## src/rtl/rr_word_mux_if.sv

```systemverilog
// Handshake bundle for rr_word_mux: N-channel word inputs and one
// registered output.
interface rr_word_mux_if #(
    parameter int WIDTH = 8,
    parameter int N     = 16,
    parameter int SELW  = $clog2(N)
);
    logic [N*WIDTH-1:0] data_in;
    logic [N-1:0]       in_valid;
    logic [N-1:0]       in_ready;
    logic               mode;
    logic [SELW-1:0]    sel;
    logic [WIDTH-1:0]   out_data;
    logic [SELW-1:0]    out_ch;
    logic               out_valid;
    logic               out_ready;

    modport master (
        output data_in, in_valid, mode, sel, out_ready,
        input  in_ready, out_data, out_ch, out_valid
    );

    modport slave (
        input  data_in, in_valid, mode, sel, out_ready,
        output in_ready, out_data, out_ch, out_valid
    );
endinterface

```

## src/rtl/rr_word_mux.sv

```systemverilog
// N-channel word selector with fixed or round-robin grant and a
// flow-controlled, one-cycle output register.
module rr_word_mux #(
    parameter int WIDTH = 8,
    parameter int N     = 16,
    parameter int SELW  = $clog2(N)
) (
    input logic          clk,
    input logic          rst_n,
    rr_word_mux_if.slave bus
);
    logic [N-1:0]     grant;
    logic [SELW-1:0]  gidx;
    logic             gnt_any;
    logic             load;
    logic             xfer;
    logic [WIDTH-1:0] out_data_q, out_data_d;
    logic [SELW-1:0]  out_ch_q, out_ch_d;
    logic [SELW-1:0]  ptr_q, ptr_d;
    logic             out_valid_q, out_valid_d;

    // modulo-N add keeps the pointer legal for non-power-of-two N
    function automatic logic [SELW-1:0] wrap_add(
        input logic [SELW-1:0] a,
        input int              b
    );
        return SELW'((int'(a) + b) % N);
    endfunction

    always_comb begin
        gidx    = '0;
        gnt_any = 1'b0;
        if (!bus.mode) begin
            if (int'(bus.sel) < N) begin
                if (bus.in_valid[bus.sel]) begin
                    gidx    = bus.sel;
                    gnt_any = 1'b1;
                end
            end
        end else begin
            for (int i = 0; i < N; i++) begin
                if (!gnt_any && bus.in_valid[wrap_add(ptr_q, i)]) begin
                    gidx    = wrap_add(ptr_q, i);
                    gnt_any = 1'b1;
                end
            end
        end
        grant = '0;
        if (gnt_any) grant[gidx] = 1'b1;

        load        = !out_valid_q || bus.out_ready;
        xfer        = load && gnt_any;
        out_data_d  = out_data_q;
        out_ch_d    = out_ch_q;
        out_valid_d = out_valid_q;
        ptr_d       = ptr_q;
        if (xfer) begin
            out_data_d = bus.data_in[int'(gidx)*WIDTH +: WIDTH];
            out_ch_d   = gidx;
        end
        if (load) out_valid_d = xfer;
        if (xfer && bus.mode) ptr_d = wrap_add(gidx, 1);
    end

    always_ff @(posedge clk or negedge rst_n) begin
        if (!rst_n) begin
            out_data_q  <= '0;
            out_ch_q    <= '0;
            out_valid_q <= 1'b0;
            ptr_q       <= '0;
        end else begin
            out_data_q  <= out_data_d;
            out_ch_q    <= out_ch_d;
            out_valid_q <= out_valid_d;
            ptr_q       <= ptr_d;
        end
    end

    assign bus.in_ready  = (load && rst_n) ? grant : '0;
    assign bus.out_data  = out_data_q;
    assign bus.out_ch    = out_ch_q;
    assign bus.out_valid = out_valid_q;
endmodule

```

## src/flat_wrapper.sv

```systemverilog
// flat-port wrapper written by rule: the top's interface ports become plain ports
module rr_word_mux_flat 
#(
    parameter int WIDTH = 8,
    parameter int N     = 16,
    parameter int SELW  = $clog2(N)
)
  (clk, rst_n, bus_data_in, bus_in_valid, bus_mode, bus_sel, bus_out_ready, bus_in_ready, bus_out_data, bus_out_ch, bus_out_valid);
  rr_word_mux_if #(.WIDTH(WIDTH), .N(N), .SELW(SELW)) bus_i ();
  input logic clk;
  input logic rst_n;
  input wire logic [$bits(bus_i.data_in)-1:0] bus_data_in;
  input wire logic [$bits(bus_i.in_valid)-1:0] bus_in_valid;
  input wire logic [$bits(bus_i.mode)-1:0] bus_mode;
  input wire logic [$bits(bus_i.sel)-1:0] bus_sel;
  input wire logic [$bits(bus_i.out_ready)-1:0] bus_out_ready;
  output wire logic [$bits(bus_i.in_ready)-1:0] bus_in_ready;
  output wire logic [$bits(bus_i.out_data)-1:0] bus_out_data;
  output wire logic [$bits(bus_i.out_ch)-1:0] bus_out_ch;
  output wire logic [$bits(bus_i.out_valid)-1:0] bus_out_valid;
  assign bus_i.data_in = bus_data_in;
  assign bus_i.in_valid = bus_in_valid;
  assign bus_i.mode = bus_mode;
  assign bus_i.sel = bus_sel;
  assign bus_i.out_ready = bus_out_ready;
  assign bus_in_ready = bus_i.in_ready;
  assign bus_out_data = bus_i.out_data;
  assign bus_out_ch = bus_i.out_ch;
  assign bus_out_valid = bus_i.out_valid;
  rr_word_mux #(.WIDTH(WIDTH), .N(N), .SELW(SELW)) u_core (.clk(clk), .rst_n(rst_n), .bus(bus_i));
endmodule
```

## config.mk

```make
export PLATFORM = ihp-sg13g2
export DESIGN_NAME = rr_word_mux_flat
export DESIGN_NICKNAME = d
export VERILOG_FILES = /design/src/rtl/rr_word_mux_if.sv /design/src/rtl/rr_word_mux.sv /design/src/flat_wrapper.sv
export SDC_FILE = /design/constraint.sdc
export NUM_CORES = 1
export LEC_CHECK = 0
export BUFFER_PORTS_ARGS = -buffer_cell sg13g2_buf_1
export CAP_MARGIN = 20
export CORE_ASPECT_RATIO = 0.5
export CORE_MARGIN = 24
export CORE_UTILIZATION = 55
export DETAILED_ROUTE_END_ITERATION = 12
export PLACE_DENSITY = 0.84
export SLEW_MARGIN = 10
export SYNTH_ARGS = -nofsm -noshare
export SYNTH_HDL_FRONTEND = slang
export SYNTH_SLANG_ARGS = --single-unit
```

## constraint.sdc

```tcl
create_clock -name clk -period 4.6 [get_ports clk]
set_input_delay 0.92 -clock clk [delete_from_list [all_inputs] [get_ports clk]]
set_output_delay 0.92 -clock clk [all_outputs]
set_load 0.02 [all_outputs]
```

## ihp-sg13g2_excerpts/config.mk

```make
# Excerpt of ihp-sg13g2/config.mk
# The design's config.mk overrides what is set with ?=.
export DONT_USE_CELLS += \
sg13g2_lgcp_1 \
sg13g2_sighold \
sg13g2_slgcp_1 \
sg13g2_dfrbp_2
export IO_PLACER_V ?= Metal2
export IO_PLACER_H ?= Metal3
export CORE_MARGIN ?= 17.5
export PLACE_DENSITY ?= 0.65
export MIN_ROUTING_LAYER    ?= Metal2
export MAX_ROUTING_LAYER    ?= Metal5
```

## ihp-sg13g2_excerpts/tech.lef

```lef
# Excerpt of ihp-sg13g2/lef/sg13g2_tech.lef
LAYER Metal2
  TYPE ROUTING ;
  DIRECTION VERTICAL ;
  PITCH 0.48 ;
  WIDTH 0.20 ;
END Metal2
LAYER Metal3
  TYPE ROUTING ;
  DIRECTION HORIZONTAL ;
  PITCH 0.42 ;
  WIDTH 0.20 ;
END Metal3
LAYER Metal4
  TYPE ROUTING ;
  DIRECTION VERTICAL ;
  PITCH 0.48 ;
  WIDTH 0.20 ;
END Metal4
LAYER Metal5
  TYPE ROUTING ;
  DIRECTION HORIZONTAL ;
  PITCH 0.42 ;
  WIDTH 0.20 ;
END Metal5
# Excerpt of ihp-sg13g2/lef/sg13g2_stdcell.lef
SITE CoreSite
  CLASS CORE ;
  SIZE 0.48 BY 3.78 ;
END CoreSite
```

## ihp-sg13g2_excerpts/setRC.tcl

```tcl
# Excerpt of ihp-sg13g2/setRC.tcl
# kohm/um and pF/um, for estimates until the routed wires are extracted.
set_layer_rc -layer Metal2 -resistance 2.53519E-03 -capacitance 1.69121E-04
set_layer_rc -layer Metal3 -resistance 1.54329E-03 -capacitance 1.82832E-04
set_layer_rc -layer Metal4 -resistance 6.31424E-04 -capacitance 1.66454E-04
set_layer_rc -layer Metal5 -resistance 6.84051E-04 -capacitance 8.57431E-05
set_wire_rc -signal -resistance 2.07259E-03 -capacitance 1.73072E-04
set_wire_rc -clock -resistance 2.48603E-03 -capacitance 1.44812E-04
```

## ihp-sg13g2_excerpts/cells.lib

```liberty
/* An excerpt, not the whole library; the values are those that the flow read. It holds, for a
   selection of cell families, the type with the most total area after synthesis (run 1). Some cells
   of the worst setup path after synthesis (run 1) are included. Delay tables are given for some
   arcs of that path, cut to the rows and columns near its slews and loads. Of an arc's conditions,
   only those that set its delay on the path are kept. Everything else is left out. */
/* ihp-sg13g2/lib/sg13g2_stdcell_typ_1p20V_25C.lib */
library (sg13g2_stdcell_typ_1p20V_25C) {
  delay_model : table_lookup;
  capacitive_load_unit (1,pf);
  leakage_power_unit : "1pW";
  time_unit : "1ns";
  voltage_unit : "1V";
  nom_temperature : 25;
  nom_voltage : 1.2;
  operating_conditions (sg13g2_stdcell_typ_1p20V_25C) {
    process : 1;
    temperature : 25;
    voltage : 1.2;
  }
  lu_table_template (TIMING_DELAY_7x7ds1) {
    variable_1 : input_net_transition;
    variable_2 : total_output_net_capacitance;
  }
  cell (sg13g2_a21oi_1) {
    area : 9.072;
    cell_leakage_power : 114.477;
    pin (Y) {
      direction : "output";
      function : "!((A1*A2)+B1)";
      max_capacitance : 0.3;
    }
    pin (A1) {
      direction : "input";
      capacitance : 0.00301392;
      rise_capacitance : 0.00298592;
      fall_capacitance : 0.00304192;
    }
    pin (A2) {
      direction : "input";
      capacitance : 0.00304949;
      rise_capacitance : 0.00309582;
      fall_capacitance : 0.00300316;
    }
    pin (B1) {
      direction : "input";
      capacitance : 0.00287829;
      rise_capacitance : 0.0029488;
      fall_capacitance : 0.00280779;
    }
  }
  cell (sg13g2_a221oi_1) {
    area : 14.5152;
    pin (Y) {
      direction : "output";
      function : "!((A1*A2)+(B1*B2)+C1)";
      max_capacitance : 0.3;
      timing () {
        related_pin : "A1";
        timing_sense : negative_unate;
        timing_type : combinational;
        when : "(A2 * B1 * !B2 * !C1)";
        cell_rise (TIMING_DELAY_7x7ds1) {
          index_1 ("0.0186, 0.0966");
          index_2 ("0.001, 0.0234");
          values ( \
            "0.10679, 0.30735", \
            "0.135137, 0.3378" \
          );
        }
      }
    }
    pin (A1) {
      direction : "input";
      capacitance : 0.00296655;
      rise_capacitance : 0.00294125;
      fall_capacitance : 0.00299185;
    }
    pin (A2) {
      direction : "input";
      capacitance : 0.00300247;
      rise_capacitance : 0.00305076;
      fall_capacitance : 0.00295419;
    }
    pin (B1) {
      direction : "input";
      capacitance : 0.00292453;
      rise_capacitance : 0.00291621;
      fall_capacitance : 0.00293285;
    }
    pin (B2) {
      direction : "input";
      capacitance : 0.00302059;
      rise_capacitance : 0.00308525;
      fall_capacitance : 0.00295594;
    }
    pin (C1) {
      direction : "input";
      capacitance : 0.0028559;
      rise_capacitance : 0.00293337;
      fall_capacitance : 0.00277843;
    }
  }
  cell (sg13g2_buf_1) {
    area : 7.2576;
    pin (X) {
      direction : "output";
      function : "A";
      max_capacitance : 0.3;
      timing () {
        related_pin : "A";
        timing_sense : positive_unate;
        timing_type : combinational;
        cell_fall (TIMING_DELAY_7x7ds1) {
          index_1 ("0.0186, 0.0966");
          index_2 ("0.0234, 0.039, 0.0648");
          values ( \
            "0.107891, 0.142774, 0.200168", \
            "0.142136, 0.177085, 0.234525" \
          );
        }
      }
    }
    pin (A) {
      direction : "input";
      capacitance : 0.00226339;
      rise_capacitance : 0.00229273;
      fall_capacitance : 0.00223405;
    }
  }
  cell (sg13g2_dfrbpq_1) {
    area : 48.9888;
    cell_leakage_power : 510.516;
    pin (Q) {
      direction : "output";
      function : "IQ";
      max_capacitance : 0.3;
    }
    pin (CLK) {
      direction : "input";
      capacitance : 0.00276968;
      rise_capacitance : 0.00296935;
      fall_capacitance : 0.00253673;
    }
    pin (D) {
      direction : "input";
      capacitance : 0.00141962;
      rise_capacitance : 0.00140953;
      fall_capacitance : 0.00142972;
    }
    pin (RESET_B) {
      direction : "input";
      capacitance : 0.00508666;
      rise_capacitance : 0.00509659;
      fall_capacitance : 0.00507838;
    }
    ff (IQ,IQN) {
      clear : "RESET_B'";
      clocked_on : "CLK";
      next_state : "D";
    }
  }
  cell (sg13g2_mux2_1) {
    area : 18.144;
    pin (X) {
      direction : "output";
      function : "(!S*A0)+(S*A1)";
      max_capacitance : 0.3;
      timing () {
        related_pin : "A0";
        timing_sense : positive_unate;
        timing_type : combinational;
        cell_fall (TIMING_DELAY_7x7ds1) {
          index_1 ("0.0186, 0.0966");
          index_2 ("0.001, 0.0234");
          values ( \
            "0.0971854, 0.171616", \
            "0.128783, 0.204304" \
          );
        }
      }
    }
    pin (A0) {
      direction : "input";
      capacitance : 0.00278055;
      rise_capacitance : 0.00282301;
      fall_capacitance : 0.00273808;
    }
    pin (A1) {
      direction : "input";
      capacitance : 0.00288461;
      rise_capacitance : 0.0029269;
      fall_capacitance : 0.00284232;
    }
    pin (S) {
      direction : "input";
      capacitance : 0.00505031;
      rise_capacitance : 0.00509659;
      fall_capacitance : 0.00500403;
    }
  }
  cell (sg13g2_mux4_1) {
    area : 38.1024;
    cell_leakage_power : 464.975;
    pin (X) {
      direction : "output";
      function : "(A0*(!S0*!S1))+(A1*(S0*!S1))+(A2*(!S0*S1))+(A3*(S0*S1))";
      max_capacitance : 0.3;
    }
    pin (A0) {
      direction : "input";
      capacitance : 0.0027824;
      rise_capacitance : 0.00282588;
      fall_capacitance : 0.00273892;
    }
    pin (A1) {
      direction : "input";
      capacitance : 0.00275974;
      rise_capacitance : 0.00280055;
      fall_capacitance : 0.00271894;
    }
    pin (A2) {
      direction : "input";
      capacitance : 0.00278105;
      rise_capacitance : 0.0028228;
      fall_capacitance : 0.0027393;
    }
    pin (A3) {
      direction : "input";
      capacitance : 0.00284281;
      rise_capacitance : 0.00288339;
      fall_capacitance : 0.00280222;
    }
    pin (S0) {
      direction : "input";
      capacitance : 0.00824878;
      rise_capacitance : 0.00983066;
      fall_capacitance : 0.0066669;
    }
    pin (S1) {
      direction : "input";
      capacitance : 0.00501805;
      rise_capacitance : 0.0050733;
      fall_capacitance : 0.0049628;
    }
  }
  cell (sg13g2_nand2_1) {
    area : 7.2576;
    cell_leakage_power : 81.2456;
    pin (Y) {
      direction : "output";
      function : "!(A*B)";
      max_capacitance : 0.3;
      timing () {
        related_pin : "B";
        timing_sense : negative_unate;
        timing_type : combinational;
        cell_fall (TIMING_DELAY_7x7ds1) {
          index_1 ("0.0966, 0.174");
          index_2 ("0.001, 0.0234, 0.039");
          values ( \
            "0.0596944, 0.16506, 0.229528", \
            "0.0739712, 0.196359, 0.264002" \
          );
        }
      }
    }
    pin (A) {
      direction : "input";
      capacitance : 0.00288593;
      rise_capacitance : 0.00292764;
      fall_capacitance : 0.00284422;
    }
    pin (B) {
      direction : "input";
      capacitance : 0.00297812;
      rise_capacitance : 0.00309603;
      fall_capacitance : 0.0028602;
    }
  }
  cell (sg13g2_nand2_2) {
    area : 10.8864;
    pin (Y) {
      direction : "output";
      function : "!(A*B)";
      max_capacitance : 0.6;
      timing () {
        related_pin : "A";
        timing_sense : negative_unate;
        timing_type : combinational;
        cell_fall (TIMING_DELAY_7x7ds1) {
          index_1 ("0.0186, 0.0966, 0.174, 0.3294, 0.6408");
          index_2 ("0.001, 0.0468, 0.078");
          values ( \
            "0.027759, 0.128487, 0.194985", \
            "0.0486642, 0.169885, 0.237191", \
            "0.0604594, 0.205843, 0.277278", \
            "0.0763355, 0.262417, 0.345925", \
            "0.099341, 0.346731, 0.452737" \
          );
        }
      }
    }
    pin (A) {
      direction : "input";
      capacitance : 0.00559162;
      rise_capacitance : 0.00568422;
      fall_capacitance : 0.00549903;
    }
    pin (B) {
      direction : "input";
      capacitance : 0.00571313;
      rise_capacitance : 0.00595231;
      fall_capacitance : 0.00547395;
    }
  }
  cell (sg13g2_nor3_1) {
    area : 9.072;
    pin (Y) {
      direction : "output";
      function : "!(A+B+C)";
      max_capacitance : 0.3;
      timing () {
        related_pin : "C";
        timing_sense : negative_unate;
        timing_type : combinational;
        cell_rise (TIMING_DELAY_7x7ds1) {
          index_1 ("0.0186, 0.0966, 0.174");
          index_2 ("0.001, 0.0234");
          values ( \
            "0.05497, 0.255903", \
            "0.079928, 0.28532", \
            "0.0963977, 0.315647" \
          );
        }
      }
    }
    pin (A) {
      direction : "input";
      capacitance : 0.00301098;
      rise_capacitance : 0.00297013;
      fall_capacitance : 0.00305182;
    }
    pin (B) {
      direction : "input";
      capacitance : 0.00302226;
      rise_capacitance : 0.00301265;
      fall_capacitance : 0.00303188;
    }
    pin (C) {
      direction : "input";
      capacitance : 0.00289876;
      rise_capacitance : 0.00297618;
      fall_capacitance : 0.00282134;
    }
  }
  cell (sg13g2_or2_1) {
    area : 9.072;
    pin (X) {
      direction : "output";
      function : "(A+B)";
      max_capacitance : 0.3;
      timing () {
        related_pin : "B";
        timing_sense : positive_unate;
        timing_type : combinational;
        cell_fall (TIMING_DELAY_7x7ds1) {
          index_1 ("0.0186, 0.0966");
          index_2 ("0.001, 0.0234");
          values ( \
            "0.0860163, 0.150795", \
            "0.117977, 0.183621" \
          );
        }
      }
    }
    pin (A) {
      direction : "input";
      capacitance : 0.00246875;
      rise_capacitance : 0.0024593;
      fall_capacitance : 0.00247819;
    }
    pin (B) {
      direction : "input";
      capacitance : 0.00229712;
      rise_capacitance : 0.00234896;
      fall_capacitance : 0.00224527;
    }
  }
}
```

Use of the excerpt's cells after synthesis (run 1)
Instances and area
  mux4_1: count 40, area 1524.1 um^2
  dfrbpq_1: count 17, area 832.8 um^2
  mux2_1: count 42, area 762.0 um^2
  nand2_1: count 90, area 653.2 um^2
  a21oi_1: count 39, area 353.8 um^2
  a221oi_1: count 20, area 290.3 um^2
  buf_1: count 29, area 210.5 um^2
  nor3_1: count 16, area 145.2 um^2
  or2_1: count 12, area 108.9 um^2
  nand2_2: count 2, area 21.8 um^2
  other types (27): count 336, area 3477.3 um^2
  total: count 643, area 8379.8 um^2

Worst setup path after synthesis (run 1), arc by arc
Ideal clock, no wire load.
Launch
  path type: in2out
  arrival at the input port: 0.9200 ns
Arc by arc
  buf_1: pins A->X, edges fall->fall, input slew 0.0000 ns, fanout 9, output load 0.0247 pF, cell delay 0.1026 ns
  mux2_1: pins A1->X, edges fall->fall, input slew 0.0835 ns, fanout 4, output load 0.0113 pF, cell delay 0.1582 ns
  mux4_1: pins A1->X, edges fall->fall, input slew 0.0597 ns, fanout 3, output load 0.0078 pF, cell delay 0.2021 ns
  mux2_1: pins A0->X, edges fall->fall, input slew 0.0533 ns, fanout 1, output load 0.0036 pF, cell delay 0.1197 ns
  buf_4: pins A->X, edges fall->fall, input slew 0.0373 ns, fanout 9, output load 0.0300 pF, cell delay 0.0916 ns
  nor4_2: pins A->Y, edges fall->rise, input slew 0.0380 ns, fanout 8, output load 0.0265 pF, cell delay 0.2705 ns
  nand2_2: pins A->Y, edges rise->fall, input slew 0.2867 ns, fanout 4, output load 0.0143 pF, cell delay 0.1228 ns
  nor4_2: pins C->Y, edges fall->rise, input slew 0.0957 ns, fanout 4, output load 0.0124 pF, cell delay 0.1840 ns
  nand2_1: pins B->Y, edges rise->fall, input slew 0.1693 ns, fanout 1, output load 0.0030 pF, cell delay 0.0839 ns
  a221oi_1: pins A1->Y, edges fall->rise, input slew 0.0530 ns, fanout 1, output load 0.0028 pF, cell delay 0.1354 ns
  a21o_2: pins B1->X, edges rise->rise, input slew 0.1071 ns, fanout 1, output load 0.0173 pF, cell delay 0.1224 ns
  buf_16: pins A->X, edges rise->rise, input slew 0.0529 ns, fanout 10, output load 0.1005 pF, cell delay 0.0924 ns
  nand2_2: pins A->Y, edges rise->fall, input slew 0.0400 ns, fanout 4, output load 0.0134 pF, cell delay 0.0624 ns
  or2_1: pins B->X, edges fall->fall, input slew 0.0549 ns, fanout 3, output load 0.0107 pF, cell delay 0.1292 ns
  nor3_1: pins C->Y, edges fall->rise, input slew 0.0508 ns, fanout 1, output load 0.0200 pF, cell delay 0.2372 ns
End of the path
  arrival time: 3.0344 ns
  required time: 3.6800 ns
  setup slack: 0.6456 ns

==> results.sh, run 1 <==
export IMPL_grt_ovfl_total=0
export IMPL_ys_ff_latch=17
export IMPL_min_path_cells=2
export IMPL_cp_data_arrival_time_ns=3.51
export IMPL_rows=22
export IMPL_ys_types=37
export IMPL_clock_path_buffers=2
export IMPL_drt_total_wl_mm=26.55
export IMPL_ios=181
export IMPL_dp_slack_ns=-0.004192
export IMPL_routedWlPerCell_um=31.57
export IMPL_taps=0
export IMPL_die_w_um=222.6
export IMPL_clock_sink_count=17
export IMPL_syn_avg_cell_area_sq_um=13.03
export IMPL_fmaxAchievable_mhz=225.8
export IMPL_ys_seq_area_share_pct=9.938
export IMPL_n_antenna_cell=0
export IMPL_dp_hpwl_mm=22.70
export IMPL_worstHoldStart="u_core.bus.out_ch[3]"
export IMPL_rsz0062_at_grt="no"
export IMPL_min_period_over_period_pct=96.27
export IMPL_worstReg2RegStart="u_core.ptr_q[1]"
export IMPL_nets=992
export IMPL_hp_class="flop to flop"
export IMPL_regToRegSetupSlack_ns=0.66
export IMPL_cpPeakStageDelay_ns=0.37
export IMPL_path_cells="buf_1 > mux2_1 > o21ai_1 > a221oi_1 > nand2_1 > nand4_1 > buf_2 > nor3_2 > a22oi_1 > a221oi_1 > a21o_1 > a221oi_1 > nand4_1 > nor3_1 > buf_1"
export IMPL_start_kind="input pin"
export IMPL_htree_levels=2
export IMPL_drt_antenna_violating_nets=0
export IMPL_worst_pin_slew_ns=0.3901
export IMPL_vias=5921
export IMPL_cts_tree="built"
export IMPL_portBuffers=180
export IMPL_rr_endpoint="u_core.bus.out_data[0]"
export IMPL_drc=0
export IMPL_core_area_sq_um=14490
export IMPL_report_final_slew_viol_count=0
export IMPL_clk_pin_slew_ns=0.02
export IMPL_grt_first_pass_wirelength_mm=39.36
export IMPL_syn_inst=643
export IMPL_setup_slack_ns=0.1714
export IMPL_die_area_sq_um=30110
export IMPL_viasPerCell=7.040
export IMPL_path_common_cell="a221oi_1"
export IMPL_clk_latency_ns=0.14
export IMPL_finalClockSkew_ns=0.001536
export IMPL_place_area_sq_um=9301
export IMPL_cts_hold_buf=0
export IMPL_gp_congestion=0.6578
export IMPL_drv_fanout=0
export IMPL_cpLargestDelayFamily="compound AO/OA/AOI/OAI gates"
export IMPL_min_period_ns=4.429
export IMPL_slowest_stage="a221oi_1"
export IMPL_gr_usage_all_layers_pct=11.35
export IMPL_leakagePower_nw=357.1
export IMPL_ir_worst_vdd_mv=8.541
export IMPL_initial_core_util_pct=57.84
export IMPL_antenna_found_initial=0
export IMPL_synth_nets=795
export IMPL_cts_made_buffers=5
export IMPL_drive_above_1_share_pct=3.567
export IMPL_worstSetupPathType="input pin to primary output"
export IMPL_status="finished clean"
export IMPL_stdcell_area_sq_um=9591
export IMPL_ff2ff_path_depth=18
export IMPL_synth_main_ff_cell="dfrbpq_1"
export IMPL_setup_viol=0
export IMPL_fp_dieH_um=135.3
export IMPL_drtIter0Drc=617
export IMPL_ys_warnings_count=1
export IMPL_hold_viol_final=0
export IMPL_syn2layout_area_growth_pct=14.44
export IMPL_path_buf_inv=3
export IMPL_end_kind="primary output"
export IMPL_cap_violations=0
export IMPL_synth_area_sq_um=8381
export IMPL_worstPathRequired_ns=3.68
export IMPL_path_max_fanout=8
export IMPL_cts_root_buf="buf_8"
export IMPL_first_pass_iters=5
export IMPL_grt_pass1_vias=5654
export IMPL_powerDensity_nw_per_um2=332.9
export IMPL_slew_headroom_pct=84.44
export IMPL_grt_max_degree=9
export IMPL_hold_end="u_core.bus.out_ch[3]"
export IMPL_power_total_mw=3.193
-- timing repair --
item                       in CTS  in global routing
setup buffers                   0                 16
setup endpoints to repair       0                 16
resized for setup               0                  6
-- sequential cells by signal, indices dropped and copies added, names as in the netlist --
register              cells
u_core.bus.out_data       8
u_core.bus.out_ch         4
u_core.ptr_q              4
u_core.bus.out_valid      1
-- through the flow --
step	std cells	hold WS, ns	utilization, %	TNS [ns]
finish	841	0.3095	66.19	0
global route	841	0.3229	66.19	0
CTS	825	0.3058	65.11	0
detailed placement	817	0.2964	64.19	-0.004192
global placement	817	0.2925	64.19	0
floorplan	643	0.3372	-	0
-- cells in the final DEF, fill, tap and decap left out, types with 4 or more instances in the layout --
master	n
buf_8	5
inv_1	29
and3_1	5
or2_1	12
dfrbpq_1	17
mux2_1	42
nand4_1	17
nor4_1	12
a221oi_1	20
nor2_1	32
buf_2	6
nor3_2	5
nand2b_1	9
nand2_1	90
xnor2_1	7
o21ai_1	38
a21o_1	10
and2_1	23
mux4_1	40
a22oi_1	24
buf_1	259
nor2b_1	15
a21oi_1	39
nor4_2	4
nand3_1	45
nand3b_1	5
nor3_1	15
-- power by group --
part	internal, mW	switching (mW)
Sequential	0.295	0.0396
Combinational	1.20	1.54
Clock	0.0819	0.0421
-- metal layers --
metal	vias to the layer above	GRT usage, %	wire, um
Metal5	-	0	131
Metal4	14	0.2706	2001
Metal3	385	18.85	12180
Metal2	2720	27.30	12240
Metal1	2802	-	-
-- layout make-up --
type	instances	area [sq um]
inverters	27	148.8
clock buffers	5	117.9
fillers	746	4899
flip-flops and latches	17	832.8
multi-input cells	523	6526
clock inverters	3	16.33
repair buffers	266	1949
-- tightest hold or removal path: cells and delay by family (launching register included) --
| kind | cells | cell delay, ns |
|---|---|---|
| compound gates | 1 | 0.04 |
| flops | 1 | 0.17 |
| simple gates | 1 | 0.06 |
-- cells in the mapped netlist, types with 12 or more instances --
cell / count / area share (%)
a21oi_1: 39 / 4.2
a221oi_1: 20 / 3.5
a22oi_1: 24 / 3.1
and2_1: 23 / 2.5
buf_1: 29 / 2.5
buf_2: 22 / 2.4
buf_4: 16 / 2.8
dfrbpq_1: 17 / 9.9
inv_1: 26 / 1.7
mux2_1: 42 / 9.1
mux4_1: 40 / 18
nand2_1: 90 / 7.8
nand3_1: 45 / 4.9
nand4_1: 17 / 2.2
nor2_1: 33 / 2.9
nor2b_1: 16 / 1.7
nor3_1: 16 / 1.7
nor4_1: 13 / 1.7
o21ai_1: 38 / 4.1
or2_1: 12 / 1.3
-- cells by family (layout without fill, tap and decap cells) --
family	after synthesis	in the layout	share of synthesized area [%]
buf+inv	103	301	12.49
compound gates	132	132	16.60
mux	83	83	27.52
flops	17	17	9.938
simple gates	300	300	32.07
xor+xnor	8	8	1.386
-- worst max path at each step --
stage | from | endpoint | slack (ns) | depth (start not counted)
2_1_floorplan | bus_in_valid[3] | bus_in_ready[15] | 0.65 | 15
3_3_place_gp | bus_in_valid[7] | bus_in_ready[0] | 0.14 | 15
3_5_place_dp | bus_in_valid[7] | bus_in_ready[10] | -0.004 | 15
4_1_cts | bus_in_valid[7] | bus_in_ready[0] | 0.009 | 15
5_1_grt | bus_in_valid[12] | bus_in_ready[14] | 0.02 | 17
6_report | bus_in_valid[11] | bus_in_ready[0] | 0.17 | 15
Note: power is estimated with default switching activity, not from simulation.
==> inputs of run 2 (changes only) <==
--- a/config.mk
+++ b/config.mk
@@ -7,7 +7,6 @@
 export LEC_CHECK = 0
 export BUFFER_PORTS_ARGS = -buffer_cell sg13g2_buf_1
 export CAP_MARGIN = 20
-export CORE_ASPECT_RATIO = 0.5
 export CORE_MARGIN = 24
 export CORE_UTILIZATION = 55
 export DETAILED_ROUTE_END_ITERATION = 12
==> results.sh, run 2 (synthesized netlist as in run 1, its figures left out) <==
export IMPL_status="finished clean"
export IMPL_grt_max_degree=9
export IMPL_metal3_usage_pct=17.97
export IMPL_cts_made_buffers=5
export IMPL_drive_above_1_share_pct=3.005
export IMPL_dpl_cell_count=816
export IMPL_initial_core_util_pct=56.16
export IMPL_p_sw_mw=1.596
export IMPL_min_period_over_period_pct=96.76
export IMPL_gr_usage_all_layers_pct=11.41
export IMPL_finalCoreUtilization_pct=63.40
export IMPL_start_kind="input pin"
export IMPL_grt_busiest_layer="Metal2"
export IMPL_report_final_slew_viol_count=0
export IMPL_syn2layout_area_growth_pct=12.88
export IMPL_leakagePower_nw=393.0
export IMPL_cpPeakStageDelay_ns=0.21
export IMPL_end_kind="primary output"
export IMPL_path_common_cell="buf_1"
export IMPL_grt_pass1_vias=5659
export IMPL_nets=983
export IMPL_stdcell_count=832
export IMPL_dp_hpwl_mm=22.15
export IMPL_vias=6058
export IMPL_ir_worst_vdd_mv=5.171
export IMPL_hp_class="flop to flop"
export IMPL_clk_pin_slew_ns=0.04
export IMPL_grt_first_pass_wirelength_mm=38.66
export IMPL_min_period_ns=4.451
export IMPL_clockPowerShare_pct=2.6
export IMPL_taps=0
export IMPL_largest_reg_flops=8
export IMPL_first_pass_iters=5
export IMPL_cts_tree="built"
export IMPL_internal_power_mw=1.511
export IMPL_clock_sink_count=17
export IMPL_path_cells="buf_1 > buf_1 > mux2_1 > mux2_1 > a22oi_1 > nor2b_2 > nand4_1 > buf_1 > nor3_2 > nand4_1 > a221oi_1 > a21o_1 > a221oi_1 > buf_2 > or2_1 > nor3_1 > buf_1"
export IMPL_worstSetupPathType="input pin to primary output"
export IMPL_final_common_cell="buf_1"
export IMPL_portBuffers=180
export IMPL_finalClockSkew_ns=0.004195
export IMPL_final_cell_mix="buf_1, nand2_1, nand3_1"
export IMPL_p_sw_share_pct=51.36
export IMPL_slew_headroom_pct=81.11
export IMPL_clk_latency_ns=0.19
export IMPL_drt_total_wl_mm=26.00
export IMPL_viasPerCell=7.281
export IMPL_ios=181
export IMPL_grt_ovfl_total=0
export IMPL_hold_viol_final=0
export IMPL_die_area_sq_um=29390
export IMPL_setup_viol=0
export IMPL_worstPathRequired_ns=3.68
export IMPL_routedWlPerCell_um=31.25
export IMPL_clock_path_buffers=2
export IMPL_drc=0
export IMPL_antenna_found_initial=0
export IMPL_fp_dieH_um=171.4
export IMPL_n_antenna_cell=0
export IMPL_drt_antenna_violating_nets=0
export IMPL_gp_congestion=0.6373
export IMPL_seq_power_share_pct=10.7
export IMPL_drv_fanout=0
export IMPL_powerDensity_nw_per_um2=328.5
export IMPL_slowest_stage="a22oi_1"
export IMPL_fmaxAchievable_mhz=224.7
export IMPL_metal4_usage_pct=0.9133
export IMPL_drtIter0Drc=674
export IMPL_die_w_um=171.4
export IMPL_cp_data_arrival_time_ns=3.53
export IMPL_p_comb_share_pct=86.7
export IMPL_htree_levels=2
export IMPL_path_max_fanout=8
export IMPL_core_area_sq_um=14920
export IMPL_worst_pin_slew_ns=0.4737
export IMPL_cap_violations=0
export IMPL_cts_root_buf="buf_4"
export IMPL_metal2_usage_pct=27.96
export IMPL_rows=32
## run 2: changes by cell type in the layout (fill, tap and decap cells not counted), sizes merged
cell,previous run,this run
buf,271,262
## run 2: what timing repair did
| item | in CTS | in global routing |
|---|---|---|
| setup buffers | 2 | 6 |
| setup endpoints to repair | 1 | 16 |
| hold buffers | 0 | 0 |
| endpoints found under the hold margin | 0 | 0 |
| resized for setup | 0 | 2 |
| pin swaps | 1 | 3 |
## run 2: worst paths after layout
kind	to	from	cells after the start	slack [ns]
min in group asynchronous	u_core.ptr_q[2]	rst_n	1	0.99
hold reg to reg	u_core.bus.out_ch[0]	u_core.bus.out_ch[0]	2	0.31
setup reg to reg	u_core.bus.out_data[1]	u_core.ptr_q[1]	21	0.54
max in group asynchronous	u_core.bus.out_data[4]	rst_n	2	3.31
hold / removal	u_core.bus.out_ch[0]	u_core.bus.out_ch[0]	2	0.31
setup / recovery	bus_in_ready[7]	bus_in_valid[12]	17	0.15
## run 2: cell type report
class | count | area (sq um)
Fill cell | 778 | 5461
Sequential cell | 17 | 832.8
Timing Repair Buffer | 257 | 1878
Clock buffer | 5 | 72.58
Clock inverter | 3 | 16.33
Inverter | 27 | 148.8
Multi-Input combinational cell | 523 | 6512
## run 2: power groups by stage
| stage | logic (mW) | registers [mW] | clock network (mW) |
|---|---|---|---|
| 6_report | 2.69 | 0.334 | 0.0809 |
| 3_5_place_dp | 2.58 | 0.334 | 0 |
| 4_1_cts | 2.60 | 0.332 | 0.0810 |
| 5_1_grt | 2.88 | 0.339 | 0.0889 |
| 2_1_floorplan | 2.21 | 0.342 | 0 |
| 3_3_place_gp | 2.53 | 0.333 | 0 |
## run 2: layer usage
| layer | up-vias | wire (um) |
|---|---|---|
| Metal1 | 2776 | - |
| Metal2 | 2841 | 11700 |
| Metal3 | 425 | 11830 |
| Metal4 | 16 | 2403 |
| Metal5 | - | 68 |
## run 2: critical path, delay by kind of cell
family / cells / cell delay [ns]
mux: 2 / 0.33
compound gates: 4 / 0.65
buf+inv: 5 / 0.71
simple gates: 6 / 0.93
## run 2: metrics by stage
step / setup TNS [ns] / power (mW) / instance area, sq um / setup WS [ns] / hold slack (ns)
CTS: 0 / 3.011 / 9397 / 0.1289 / 0.3074
global placement: 0 / 2.862 / 9292 / 0.1613 / 0.2945
global route: -0.04729 / 3.310 / 9460 / -0.02016 / 0.3295
finish: 0 / 3.108 / 9460 / 0.1489 / 0.3124
detailed placement: 0 / 2.916 / 9292 / 0.01820 / 0.2937
floorplan: 0 / 2.552 / 8381 / 0.6456 / 0.3372
==> inputs of run 3 (changes only) <==
--- a/config.mk
+++ b/config.mk
@@ -10,8 +10,8 @@
 export CORE_MARGIN = 24
 export CORE_UTILIZATION = 55
 export DETAILED_ROUTE_END_ITERATION = 12
-export PLACE_DENSITY = 0.84
-export SLEW_MARGIN = 10
+export PLACE_DENSITY = 0.95
+export SLEW_MARGIN = 20
 export SYNTH_ARGS = -nofsm -noshare
 export SYNTH_HDL_FRONTEND = slang
 export SYNTH_SLANG_ARGS = --single-unit
==> results.sh, run 3 (synthesized netlist as in run 1, its figures left out) <==
export IMPL_status="finished clean"
export IMPL_regArea_sq_um=832.8
export IMPL_portBuffers=180
export IMPL_ios=181
export IMPL_taps=0
export IMPL_setup_viol=0
export IMPL_min_path_cells=2
export IMPL_power_total_mw=3.165
export IMPL_seq_power_share_pct=10.6
export IMPL_initial_core_util_pct=56.16
export IMPL_die_w_um=171.4
export IMPL_clk_pin_slew_ns=0.04
export IMPL_drc=0
export IMPL_nets=982
export IMPL_gr_usage_all_layers_pct=12.32
export IMPL_grt_ovfl_total=0
export IMPL_ff2ff_path_depth=21
export IMPL_hold_end="u_core.bus.out_ch[3]"
export IMPL_path_buf_inv=5
export IMPL_drt_total_wl_mm=28.26
export IMPL_cpPeakStageDelay_ns=0.23
export IMPL_cp_data_arrival_time_ns=3.52
export IMPL_slew_headroom_pct=83.16
export IMPL_hp_class="flop to flop"
export IMPL_stdcell_area_sq_um=9475
export IMPL_worstReg2RegStart="u_core.ptr_q[1]"
export IMPL_path_cells="buf_1 > buf_1 > mux4_1 > a21o_1 > and3_1 > nor3_2 > nand4_1 > buf_2 > nor3_2 > a22oi_1 > a221oi_1 > a21o_1 > a221oi_1 > buf_1 > nor3_2 > nor2b_1 > buf_1"
export IMPL_regToRegSetupSlack_ns=0.44
export IMPL_path_common_cell="buf_1"
export IMPL_end_kind="primary output"
export IMPL_fp_dieH_um=171.4
export IMPL_path_max_fanout=8
export IMPL_multiInputGateArea_sq_um=6525
export IMPL_p_comb_share_pct=86.8
export IMPL_worstHoldStart="u_core.bus.out_ch[3]"
export IMPL_min_period_ns=4.436
export IMPL_htree_levels=2
export IMPL_fmaxAchievable_mhz=225.4
export IMPL_grt_first_pass_wirelength_mm=40.92
export IMPL_leakagePower_nw=401.1
export IMPL_hold_slack_ns=0.3096
export IMPL_slowest_stage="mux4_1"
export IMPL_drv_fanout=0
export IMPL_setup_slack_ns=0.1637
export IMPL_clockPowerShare_pct=2.6
export IMPL_largest_reg_flops=8
export IMPL_viasPerCell=7.657
export IMPL_drive_above_1_share_pct=3.851
export IMPL_die_area_sq_um=29390
export IMPL_final_cell_mix="buf_1, nand2_1, nand3_1"
export IMPL_min_period_over_period_pct=96.44
export IMPL_dp_slack_ns=0.08277
export IMPL_drt_antenna_violating_nets=0
export IMPL_ir_worst_vdd_mv=6.101
export IMPL_hold_viol_final=0
export IMPL_cts_hold_buf=0
export IMPL_worstPathRequired_ns=3.68
export IMPL_start_kind="input pin"
export IMPL_p_sw_share_pct=52.13
export IMPL_grt_pass1_vias=5755
export IMPL_place_area_sq_um=9295
export IMPL_worstSetupPathType="input pin to primary output"
export IMPL_vias=6363
export IMPL_rr_endpoint="u_core.bus.out_data[1]"
export IMPL_report_final_slew_viol_count=0
export IMPL_worst_pin_slew_ns=0.4222
export IMPL_p_sw_mw=1.650
export IMPL_cts_tree="built"
export IMPL_clk_latency_ns=0.19
export IMPL_dp_hpwl_mm=22.64
export IMPL_core_area_sq_um=14920
export IMPL_internal_power_mw=1.514
export IMPL_gp_congestion=0.6233
export IMPL_cpLargestDelayFamily="simple AND/OR/NAND/NOR gates"
export IMPL_final_common_cell="buf_1"
export IMPL_powerDensity_nw_per_um2=334.0
export IMPL_finalClockSkew_ns=0.004580
export IMPL_syn2layout_area_growth_pct=13.05
export IMPL_cts_root_buf="buf_4"
export IMPL_first_pass_iters=4
export IMPL_drtIter0Drc=681
export IMPL_clock_path_buffers=2
export IMPL_nFillCells=735
export IMPL_antenna_found_initial=0
export IMPL_cap_violations=0
export IMPL_tns_ns=0
export IMPL_n_antenna_cell=0
export IMPL_clock_sink_count=17
export IMPL_cts_made_buffers=5
export IMPL_rows=32
export IMPL_grt_max_degree=9
export IMPL_routedWlPerCell_um=34.00
[run 3: cell count changes in the layout (fill, tap and decap cells not counted), sizes merged]
cell  delta
buf      -1
[run 3: area by class of cell]
cell class	instances	share of cell area, %
Clock inverter	3	0.1723
Timing Repair Buffer	256	19.84
Sequential cell	17	8.790
Multi-Input combinational cell	523	68.86
Inverter	27	1.570
Clock buffer	5	0.7660
[run 3: repair_timing]
| action | CTS | global route |
|---|---|---|
| setup buffers | 0 | 8 |
| gates resized for setup | 0 | 7 |
| setup endpoints to repair | 0 | 16 |
[run 3: through the flow]
stage	instances	util, %
6_report	831	63.50
5_1_grt	831	63.50
4_1_cts	823	62.89
3_5_place_dp	815	62.29
3_3_place_gp	815	62.29
2_1_floorplan	643	-
[run 3: worst register-to-register path, stage by stage (launching register included)]
cell	delay [ns]
dfrbpq_1	0.34
buf_1	0.22
buf_2	0.19
mux2_1	0.28
mux2_1	0.19
mux4_1	0.26
buf_1	0.15
nor2_1	0.14
nand2_1	0.15
nor4_2	0.22
buf_2	0.14
buf_1	0.08
a221oi_1	0.06
a221oi_1	0.20
a21o_2	0.16
buf_1	0.18
buf_1	0.21
buf_1	0.26
mux4_1	0.29
mux2_1	0.14
o21ai_1	0.14
a21oi_1	0.06
[run 3: power groups by stage]
| stage | clock network (mW) | logic [mW] | registers, mW |
|---|---|---|---|
| global route | 0.0876 | 2.90 | 0.342 |
| global placement | 0 | 2.51 | 0.336 |
| detailed placement | 0 | 2.57 | 0.336 |
| finish | 0.0823 | 2.75 | 0.336 |
| floorplan | 0 | 2.21 | 0.342 |
| CTS | 0.0815 | 2.61 | 0.336 |
[run 3: layer usage]
| metal | wire length, um | global-route usage [%] | part of all wire (%) | up-vias |
|---|---|---|---|---|
| Metal1 | - | - | - | 2773 |
| Metal2 | 11910 | 30.51 | 42 | 2909 |
| Metal3 | 11220 | 17.55 | 40 | 650 |
| Metal4 | 4869 | 3.080 | 17 | 31 |
| Metal5 | 254 | 0 | 0.90 | - |
[run 3: worst max-delay path by stage]
stage               slack, ns  cells past startpoint              from                to
floorplan                0.65                     15   bus_in_valid[3]  bus_in_ready[15]
global placement         0.18                     15  bus_in_valid[10]   bus_in_ready[0]
detailed placement       0.08                     15   bus_in_valid[7]   bus_in_ready[0]
CTS                      0.07                     15   bus_in_valid[7]   bus_in_ready[0]
global route            -0.06                     16  bus_in_valid[15]   bus_in_ready[6]
finish                   0.16                     17  bus_in_valid[10]  bus_in_ready[14]
